`config.mk`:
```
export PLATFORM = ihp-sg13g2
export DESIGN_NAME = tdm_demux_1to4
export DESIGN_NICKNAME = d
export VERILOG_FILES = /design/src/rtl/tdm_demux_1to4.sv
export SDC_FILE = /design/constraint.sdc
export NUM_CORES = 1
export LEC_CHECK = 0
export ABC_AREA = 1
export BUFFER_PORTS_ARGS = -buffer_cell sg13g2_buf_4
export CAP_MARGIN = 0
export CORE_ASPECT_RATIO = 1.25
export CORE_MARGIN = 22
export CORE_UTILIZATION = 30
export DETAILED_ROUTE_END_ITERATION = 10
export PLACE_DENSITY = 0.55
export REMOVE_ABC_BUFFERS = 1
export SLEW_MARGIN = 20
export SYNTH_ARGS = -nofsm -noshare
export SYNTH_HDL_FRONTEND = slang
export SYNTH_SLANG_ARGS = --single-unit
```
`constraint.sdc`:
```
create_clock -name clk -period 1.1 [get_ports clk]
set_input_delay 0.22 -clock clk [delete_from_list [all_inputs] [get_ports clk]]
set_output_delay 0.22 -clock clk [all_outputs]
set_load 0.01 [all_outputs]
```
`src/rtl/tdm_demux_1to4.sv`:
```
// tdm_demux_1to4
// Receive end of a four-slot TDM link. Hunts for the frame marker, collects
// slots 0..2 into a shadow buffer and publishes all four channels together
// when the slot-3 beat arrives. Framing errors pulse sync_err, bump a
// saturating counter and force a resynchronisation.
module tdm_demux_1to4 #(
  parameter int WIDTH = 1,
  parameter int CNT_W = 8
) (
  input  logic             clk,
  input  logic             rst,
  input  logic [WIDTH-1:0] din,
  input  logic             din_valid,
  input  logic             frame_sync,
  output logic [WIDTH-1:0] out0,
  output logic [WIDTH-1:0] out1,
  output logic [WIDTH-1:0] out2,
  output logic [WIDTH-1:0] out3,
  output logic             frame_valid,
  output logic             locked,
  output logic [1:0]       slot,
  output logic             sync_err,
  output logic [CNT_W-1:0] err_count
);

  typedef enum logic [0:0] {
    HUNT = 1'b0,
    LOCK = 1'b1
  } state_t;

  localparam logic [CNT_W-1:0] CNT_MAX = {CNT_W{1'b1}};

  state_t           state_r;
  state_t           state_s;
  logic [1:0]       slot_s;
  logic [WIDTH-1:0] sh0_r, sh1_r, sh2_r;
  logic [WIDTH-1:0] sh0_s, sh1_s, sh2_s;
  logic [WIDTH-1:0] out0_s, out1_s, out2_s, out3_s;
  logic             fv_s;
  logic             err_s;
  logic [CNT_W-1:0] cnt_s;

  // FSM state register.
  always_ff @(posedge clk or posedge rst) begin
    if (rst) begin
      state_r <= HUNT;
    end else begin
      state_r <= state_s;
    end
  end

  // Next-state, slot tracking, shadow capture and frame publication.
  always_comb begin
    state_s = state_r;
    slot_s  = slot;
    sh0_s   = sh0_r;
    sh1_s   = sh1_r;
    sh2_s   = sh2_r;
    out0_s  = out0;
    out1_s  = out1;
    out2_s  = out2;
    out3_s  = out3;
    fv_s    = 1'b0;
    err_s   = 1'b0;
    if (din_valid) begin
      case (state_r)
        HUNT: begin
          if (frame_sync) begin
            sh0_s   = din;
            slot_s  = 2'd1;
            state_s = LOCK;
          end else begin
            state_s = HUNT;
          end
        end
        LOCK: begin
          if (frame_sync) begin
            // A marker anywhere but slot 0 aborts the partial frame; the
            // marker beat itself starts the new one.
            err_s  = (slot != 2'd0);
            sh0_s  = din;
            slot_s = 2'd1;
          end else begin
            case (slot)
              2'd0: begin
                err_s   = 1'b1;
                state_s = HUNT;
                slot_s  = 2'd0;
              end
              2'd1: begin
                sh1_s  = din;
                slot_s = 2'd2;
              end
              2'd2: begin
                sh2_s  = din;
                slot_s = 2'd3;
              end
              2'd3: begin
                // Slot 3 bypasses the shadow so the frame lands in one edge.
                out0_s = sh0_r;
                out1_s = sh1_r;
                out2_s = sh2_r;
                out3_s = din;
                fv_s   = 1'b1;
                slot_s = 2'd0;
              end
              default: begin
                slot_s = 2'd0;
              end
            endcase
          end
        end
        default: begin
          state_s = HUNT;
          slot_s  = 2'd0;
        end
      endcase
    end else begin
      state_s = state_r;
    end
    if (err_s && (err_count != CNT_MAX)) begin
      cnt_s = err_count + CNT_W'(1);
    end else begin
      cnt_s = err_count;
    end
  end

  // Datapath and status registers; every output comes straight from a flop.
  always_ff @(posedge clk or posedge rst) begin
    if (rst) begin
      slot        <= 2'd0;
      locked      <= 1'b0;
      sh0_r       <= '0;
      sh1_r       <= '0;
      sh2_r       <= '0;
      out0        <= '0;
      out1        <= '0;
      out2        <= '0;
      out3        <= '0;
      frame_valid <= 1'b0;
      sync_err    <= 1'b0;
      err_count   <= '0;
    end else begin
      slot        <= slot_s;
      locked      <= (state_s == LOCK);
      sh0_r       <= sh0_s;
      sh1_r       <= sh1_s;
      sh2_r       <= sh2_s;
      out0        <= out0_s;
      out1        <= out1_s;
      out2        <= out2_s;
      out3        <= out3_s;
      frame_valid <= fv_s;
      sync_err    <= err_s;
      err_count   <= cnt_s;
    end
  end

endmodule

```
==> run_results.csv, run 1 <==
group,metric,value,unit
layout,largestRegisters,"err_count x8, slot x2",
yosys,ys_types,23,
cts,cts.path.max_buffers,2,
yosys,synth_xor_area_frac,0.0341,
routing,wl_metal3,1.20,mm
job,drv_cap,0,
pwr,p_per_area,1070,mW/mm^2
yosys,synth_seq_cells,20,
sta,drv_fanout,0,
hold_path,min-delay-path-class,"input port to flip-flop",
cts,cts_tree,"done",
routing,metal2Wirelength,1.75,mm
critical_path,worst-endpoint-arrival,1.06,ns
layout,fin_nets,141,
critical_path,crit_top_cell,"nor2_2",
place,io_buffers,21,
yosys,synth.yosys.seq_area_share,0.576,
cts,root_buffer,"buf_4",
critical_path,critPathMaxStageDelay,0.23,ns
global_route,grt_antenna_before_repair,0,
sta,min_period,0.994,ns
global_route,grt-ovfl-total,0,
routing,wl_per_cell,22.1,um
layout,regMostFlops,"err_count",
critical_path,end_kind,"flip-flop",
yosys,synth-simple-area-share,0.254,
routing,drt_first_pass_iters,4,
critical_path,crit_fanout,6,
yosys,syn_area,0.00170,sq mm
sta,finClkSkew,0.00110,ns
floorplan,start_util,0.305,
layout,n_antenna_cell,0,
sta,hold_viol,0,
cts,htree_levels,2,
yosys,synth.avg_cell_area,17.0,sq um
pwr,vdd_drop_max,6.89,mV
critical_path,cp_slowest_cell,"dfrbpq_1",
global_route,grt_usage,0.0319,
cts,cts.sinks,20,
floorplan,ios,22,
sta,fin_setup_tns,0,ns
routing,routed.top_layer,"Metal4",
cts,insertion_delay,0.19,ns
sta,slew_headroom,0.919,
global_route,grt_max_degree,8,
floorplan,die_area,0.0143,sq mm
global_route,grt_pass1_vias,761,
place,place_congestion,0.487,
cts,cts_hold_buf,0,
sta,setup_viol,0,
sta,fin_crit_sh,0.904,
layout,synthToLayoutAreaGrowth,25.6,%
floorplan,n_tap_cell,0,
routing,drt_iter0_markers,25,
critical_path,startpoint_type,"flip-flop",
sta,max_freq,1010,MHz
cts,cts_buffers,5,
critical_path,cp_data_required_time,1.16,ns
cts,clk_pin_slew,0.04,ns
layout,drive_gt1_frac,0.276,
floorplan,row_count,22,
yosys,yosys_warnings,1,
status,run_status,"completed",
critical_path,path_cells,"nor2_2, inv_1, nand2b_1, nand4_1, nor2_2, xor2_1",
sta,fin_hold_ws,0.260,ns
sta,tightestPinTransition,0.203,ns
routing,vias,726,
routing,metal4_length,13,um
yosys,synth_compound_gate_area_share,0.0565,
yosys,synth_cells,100,
routing,route.detailed.drc,0,
sta,drv_slew,0,
yosys,synth_comb_area_leader,"simple AND/OR/NAND/NOR gates",
routing,drtAntennaViolNets,0,
yosys,synthMuxAreaShare,0.0320,
layout,largest_register_ffs,8,
critical_path,path_class,"flip-flop to flip-flop",
floorplan,fp.dieH,128,um
place,dp.final_hpwl,2.38,mm
floorplan,die_width,111,um
routing,wl,2.96,mm
routing,vias_per_cell,5.42,
pwr,cellLeakagePower,227,nW
floorplan,coreArea,0.00559,sq mm
global_route,grt_pass1_wl,4.77,mm
[Yosys cell counts]
| cell | number | area share |
|---|---|---|
| nand2_1 | 27 | 0.12 |
| mux2_1 | 3 | 0.032 |
| nor2_2 | 2 | 0.013 |
| nand2_2 | 3 | 0.019 |
| nand4_1 | 2 | 0.013 |
| dfrbpq_1 | 20 | 0.58 |
| nor2b_2 | 1 | 0.0075 |
| and3_1 | 1 | 0.0075 |
| nor2b_1 | 1 | 0.0053 |
| a22oi_1 | 1 | 0.0064 |
| xor2_1 | 2 | 0.017 |
| nand2b_1 | 1 | 0.0053 |
| buf_2 | 1 | 0.0053 |
| a21oi_1 | 1 | 0.0053 |
| nand3_1 | 4 | 0.021 |
| o21ai_1 | 7 | 0.037 |
| nor2_1 | 3 | 0.013 |
| inv_1 | 12 | 0.038 |
| nor3_2 | 3 | 0.029 |
| nor3_1 | 1 | 0.0053 |
| xnor2_1 | 2 | 0.017 |
| inv_2 | 1 | 0.0043 |
| a21o_1 | 1 | 0.0075 |
[cell usage in the layout (no fill, tap or decap), drive strengths merged]
master | netlist | routed
mux2 | 3 | 3
a21o | 1 | 1
nand2b | 1 | 1
inv | 13 | 13
buf | 1 | 35
nand2 | 30 | 30
xor2 | 2 | 2
o21ai | 7 | 7
nor3 | 4 | 4
and3 | 1 | 1
nand4 | 2 | 2
dfrbpq | 20 | 20
nor2b | 2 | 2
a21oi | 1 | 1
nor2 | 5 | 5
a22oi | 1 | 1
xnor2 | 2 | 2
nand3 | 4 | 4
[critical path, delay by kind of cell (launching register included)]
family / cells / cell delay (ns)
XOR/XNOR: 1 / 0.13
buffers and inverters: 1 / 0.06
flip-flops: 1 / 0.23
AND/OR/NAND/NOR: 4 / 0.46
[worst paths after layout]
kind | startpoint | end | slack (ns) | cells after the start
max | slot[0]$_DFFE_PP0P_ | err_count[0]$_DFFE_PP0P_ | 0.11 | 6
min in group asynchronous | rst | err_count[3]$_DFFE_PP0P_ | 0.46 | 3
min | din_valid | sh0_r$_DFFE_PP0P_ | 0.26 | 3
max reg2reg | slot[0]$_DFFE_PP0P_ | err_count[0]$_DFFE_PP0P_ | 0.11 | 6
max in group asynchronous | rst | locked$_DFFE_PP0P_ | 0.59 | 3
min reg2reg | sh0_r$_DFFE_PP0P_ | sh0_r$_DFFE_PP0P_ | 0.29 | 2
[power breakdown]
| group | switching (mW) | internal, mW | total, mW |
|---|---|---|---|
| Clock | 0.153 | 0.167 | 0.320 |
| Combinational | 0.268 | 0.313 | 0.581 |
| Sequential | 0.106 | 1.28 | 1.39 |
[final cells by class]
class / count / area (sq um)
Timing Repair Buffer: 30 / 370
Sequential cell: 20 / 982
Clock buffer: 5 / 72.6
Fill cell: 358 / 3450
Inverter: 13 / 72.6
Multi-Input combinational cell: 66 / 640
[cells by family (layout without fill, tap and decap cells)]
family / count (synthesis) / after routing
AOI/OAI and AO/OA: 10 / 10
xor gates and xnor gates: 4 / 4
buffers and inverters: 14 / 48
DFF: 20 / 20
muxes: 3 / 3
and+or+nand+nor: 49 / 49
[timing repair]
item | 4_1_cts | 5_1_grt
setup buffers | 0 | 3
setup endpoints to repair | 0 | 3
endpoints found under the hold margin | 0 | 0
resized for setup | 0 | 1
[routing by layer]
metal | track usage | vias to the layer above
Metal1 | - | 409
Metal2 | 0.0852 | 313
Metal3 | 0.0477 | 4
Metal4 | 0 | 0
Metal5 | 0 | -
[through the flow]
stage	cell area, sq um	std cells	utilization	power [mW]	worst slack (ns)
6_report	2140	134	0.382	2.29	0.106
2_1_floorplan	1690	99	-	1.66	0.161
3_3_place_gp	2040	126	0.365	1.97	0.112
5_1_grt	2140	134	0.382	2.42	-0.00929
4_1_cts	2110	131	0.378	2.31	0.0827
3_5_place_dp	2040	126	0.365	1.98	0.0995
No activity file was read; power rests on OpenSTA's default activity.
==> run 2: changes to the inputs <==
MAX_ROUTING_LAYER = Metal4   (was unset)
==> run_results.csv, run 2 (synthesized netlist as in run 1, its figures left out) <==
group,metric,value,unit
layout,fin_area,0.00214,sq mm
cts,cts.sinks,20,
layout,final_core_util,0.382,
cts,clk_pin_slew,0.04,ns
sta,max_freq,1010,MHz
global_route,grt_usage,0.0451,
floorplan,start_util,0.305,
sta,fin_hold_ws,0.262,ns
sta,drv_slew,0,
sta,hold_viol,0,
floorplan,ios,22,
status,run_status,"completed",
layout,drive_gt1_frac,0.276,
pwr,cellLeakagePower,227,nW
cts,cts_tree,"done",
routing,drt_iter0_markers,24,
routing,vias,724,
global_route,grtUsagemetal4,0,
place,place_area,0.00204,sq mm
routing,route.detailed.drc,0,
place,dp_slack,0.0995,ns
job,drv_cap,0,
place,dp.final_hpwl,2.38,mm
sta,tightestPinTransition,0.206,ns
sta,finClkSkew,0.00109,ns
cts,cts.path.max_buffers,2,
layout,final_common_cell,"nand2_1",
global_route,grt_pass1_wl,4.78,mm
floorplan,die_width,111,um
floorplan,row_count,22,
routing,metal2Wirelength,1.75,mm
layout,synthToLayoutAreaGrowth,25.6,%
critical_path,path_class,"flip-flop to flip-flop",
sta,fin_crit_sh,0.903,
floorplan,die_area,0.0143,sq mm
layout,fin_nets,141,
sta,finalWorstSetupSlack,0.107,ns
layout,regMostFlops,"err_count",
routing,drtAntennaViolNets,0,
layout,final.fill_count,358,
routing,drt_first_pass_iters,4,
floorplan,n_tap_cell,0,
critical_path,end_kind,"flip-flop",
pwr,p_per_area,1070,mW/mm^2
floorplan,coreArea,0.00559,sq mm
global_route,grt-ovfl-total,0,
sta,slew_headroom,0.918,
global_route,busiest_layer,"Metal2",
global_route,grt_pass1_vias,773,
critical_path,worst-endpoint-arrival,1.06,ns
global_route,grt_max_degree,8,
cts,insertion_delay,0.19,ns
routing,wl_metal3,1.20,mm
critical_path,startpoint_type,"flip-flop",
layout,largest_register_ffs,8,
sta,min_period,0.993,ns
place,io_buffers,21,
pwr,vdd_drop_max,6.86,mV
layout,largestRegisters,"err_count x8, slot x2",
sta,setup_viol,0,
critical_path,cp_data_required_time,1.16,ns
pwr,total_power,2.29,mW
routing,metal4_length,8,um
sta,drv_fanout,0,
layout,mostFrequentLayoutCells,"nand2_1, buf_4, dfrbpq_1, inv_1, buf_1",
global_route,grt.metal3_usage,0.0475,
cts,htree_levels,2,
global_route,grt_antenna_before_repair,0,
routing,wl,2.97,mm
hold_path,min-delay-path-class,"input port to flip-flop",
cts,cts_buffers,5,
place,place_congestion,0.599,
layout,n_antenna_cell,0,
critical_path,crit_fanout,6,
floorplan,fp.dieH,128,um
cts,root_buffer,"buf_4",
routing,wl_per_cell,22.1,um
global_route,metal2_usage,0.0869,
routing,vias_per_cell,5.40,
## run 2: repair_timing
action / in CTS / in global routing
setup endpoints to repair: 0 / 3
hold buffers: 0 / 0
setup buffers: 0 / 3
resized for setup: 0 / 1
## run 2: stage by stage
| stage | setup TNS, ns | std cells |
|---|---|---|
| after detailed placement | 0 | 126 |
| after global routing | -0.0136 | 134 |
| after global placement | 0 | 126 |
| after floorplan | 0 | 99 |
| after CTS | 0 | 131 |
| final | 0 | 134 |
## run 2: metal layers
layer / part of all wire / vias to the layer above
Metal2: 0.59 / 312
Metal1: - / 410
Metal3: 0.41 / 2
Metal4: 0.0027 / 0
Metal5: 0 / -
## run 2: final timing paths
path | start | endpoint | slack (ns) | cells after the start
worst max-delay path | slot[0]$_DFFE_PP0P_ | err_count[0]$_DFFE_PP0P_ | 0.11 | 6
worst min-delay path | din_valid | sh0_r$_DFFE_PP0P_ | 0.26 | 3
worst max register to register | slot[0]$_DFFE_PP0P_ | err_count[0]$_DFFE_PP0P_ | 0.11 | 6
worst min register to register | sh0_r$_DFFE_PP0P_ | sh0_r$_DFFE_PP0P_ | 0.29 | 2
max in group asynchronous | rst | locked$_DFFE_PP0P_ | 0.59 | 3
min in group asynchronous | rst | err_count[3]$_DFFE_PP0P_ | 0.46 | 3
## run 2: critical path: stages, from the launching register on
cell      delay [ns]
dfrbpq_1        0.23
nor2_2          0.08
inv_1           0.06
nand2b_1        0.06
nand4_1         0.14
nor2_2          0.17
xor2_1          0.13
## run 2: report_power, final
| part | switching [mW] | internal [mW] |
|---|---|---|
| clock | 0.152 | 0.167 |
| sequential | 0.106 | 1.28 |
| combinational | 0.268 | 0.313 |
## run 2: cell type report
class	count	area, sq um	share of cell area
clock buffers	5	72.6	0.0340
inverters	13	72.6	0.0340
multi-input cells	66	640	0.300
flip-flops and latches	20	982	0.459
repair buffers	30	370	0.173
==> run 3: changes to the inputs <==
clock period = 1 ns   (was 1.1 ns; I/O delays follow)
==> run_results.csv, run 3 (synthesized netlist as in run 1, its figures left out) <==
group,metric,value,unit
routing,drt_first_pass_iters,4,
floorplan,ios,22,
place,place_congestion,0.614,
place,placed_cells,131,
cts,htree_levels,2,
critical_path,regToRegEndpoint,"err_count[0]$_DFFE_PP0P_",
pwr,vdd_drop_max,9.83,mV
cts,cts_buffers,5,
sta,fin_crit_sh,0.942,
cts,cts_tree,"done",
floorplan,fp.dieH,128,um
layout,largestRegisters,"err_count x8, slot x2",
floorplan,row_count,22,
layout,largest_register_ffs,8,
critical_path,ff2ff_setup_slack,0.06,ns
sta,finClkSkew,0.00338,ns
routing,route.detailed.drc,0,
global_route,grt_antenna_before_repair,0,
pwr,total_power,2.57,mW
routing,drt_iter0_markers,34,
critical_path,crit_fanout,6,
floorplan,coreArea,0.00559,sq mm
cts,cts.sinks,20,
routing,metal4_length,14,um
sta,setup_viol,0,
sta,min_period,0.942,ns
routing,wl,3.16,mm
floorplan,die_area,0.0143,sq mm
critical_path,r2r-start,"err_count[1]$_DFFE_PP0P_",
layout,n_antenna_cell,0,
global_route,grt_max_degree,9,
layout,drive_gt1_frac,0.317,
cts,root_buffer,"buf_4",
hold_path,hold-path-cell-count,3,
global_route,grt-ovfl-total,0,
place,io_buffers,21,
global_route,grt_pass1_wl,4.98,mm
layout,final_common_cell,"buf_4",
layout,fin_nets,149,
sta,slew_headroom,0.935,
cts,insertion_delay,0.18,ns
sta,drv_fanout,0,
floorplan,start_util,0.305,
place,dp.final_hpwl,2.45,mm
cts,cts.path.max_buffers,2,
pwr,p_per_area,1150,mW/mm^2
global_route,grt_usage,0.0456,
status,run_status,"completed",
hold_path,min-delay-path-class,"input port to flip-flop",
layout,layoutNonFillerInstCount,142,
critical_path,path_class,"flip-flop to flip-flop",
sta,max_freq,1060,MHz
floorplan,die_width,111,um
sta,fin_setup_tns,0,ns
cts,clk_pin_slew,0.04,ns
layout,mostFrequentLayoutCells,"buf_4, nand2_1, dfrbpq_1, inv_1, buf_1",
job,drv_cap,0,
pwr,cellLeakagePower,223,nW
cts,cts_hold_buf,0,
critical_path,startpoint_type,"flip-flop",
sta,fin_hold_ws,0.246,ns
sta,hold_viol,0,
critical_path,cp_data_required_time,1.07,ns
layout,final_core_util,0.399,
sta,tightestPinTransition,0.162,ns
routing,drtAntennaViolNets,0,
global_route,grt_pass1_vias,785,
critical_path,rr_worst_depth,7,
hold_path,min_to,"locked$_DFFE_PP0P_",
routing,metal2Wirelength,1.86,mm
critical_path,end_kind,"flip-flop",
layout,synthToLayoutAreaGrowth,30.9,%
routing,vias,761,
layout,regMostFlops,"err_count",
routing,wl_per_cell,22.2,um
hold_path,hold_start,"din_valid",
critical_path,worst-endpoint-arrival,1.01,ns
sta,drv_slew,0,
routing,wl_metal3,1.28,mm
floorplan,n_tap_cell,0,
routing,vias_per_cell,5.36,
run 3: stage by stage:
step,worst slack (ns),instance area [sq um]
2_1_floorplan,0.0614,1690
3_3_place_gp,0.0452,2080
3_5_place_dp,0.0419,2080
4_1_cts,0.0359,2160
5_1_grt,-0.0134,2230
6_report,0.0576,2230
run 3: worst max-delay path, cell delays in order (launching register included):
cell	delay, ns
dfrbpq_1	0.20
nand2_2	0.08
nor3_2	0.17
nand2_2	0.09
nor2b_2	0.08
nor2_2	0.05
buf_8	0.08
xor2_1	0.09
run 3: worst max path at each step:
stage,to,startpoint,cells after the start
global placement,err_count[0]$_DFFE_PP0P_,frame_sync,5
finish,err_count[0]$_DFFE_PP0P_,err_count[1]$_DFFE_PP0P_,7
floorplan,out0$_DFFE_PP0P_,locked$_DFFE_PP0P_,4
CTS,err_count[0]$_DFFE_PP0P_,slot[1]$_DFFE_PP0P_,6
global route,err_count[2]$_DFFE_PP0P_,slot[1]$_DFFE_PP0P_,8
detailed placement,err_count[0]$_DFFE_PP0P_,frame_sync,5
run 3: cell type report:
| class | instances | area, sq um |
|---|---|---|
| Fill cell | 355 | 3360 |
| Sequential cell | 20 | 983 |
| Multi-Input combinational cell | 66 | 648 |
| Timing Repair Buffer | 38 | 452 |
| Clock buffer | 5 | 72.6 |
| Inverter | 13 | 72.6 |
run 3: metal layers:
metal	share of wire	GRT usage	vias to the layer above
Metal5	0	-	-
Metal4	0.0044	0	0
Metal3	0.40	0.0467	4
Metal2	0.59	0.0897	335
Metal1	-	-	422
run 3: power breakdown:
group          switching (mW)  total (mW)  internal [mW]
Sequential             0.0918        1.50           1.41
Clock                   0.166       0.350          0.184
Combinational           0.339       0.716          0.377
Total                   0.596        2.57           1.97
run 3: timing repair:
| item | 4_1_cts | 5_1_grt |
|---|---|---|
| gates resized for setup | 0 | 5 |
| endpoints found under the setup margin | 0 | 7 |
| setup buffers | 0 | 6 |
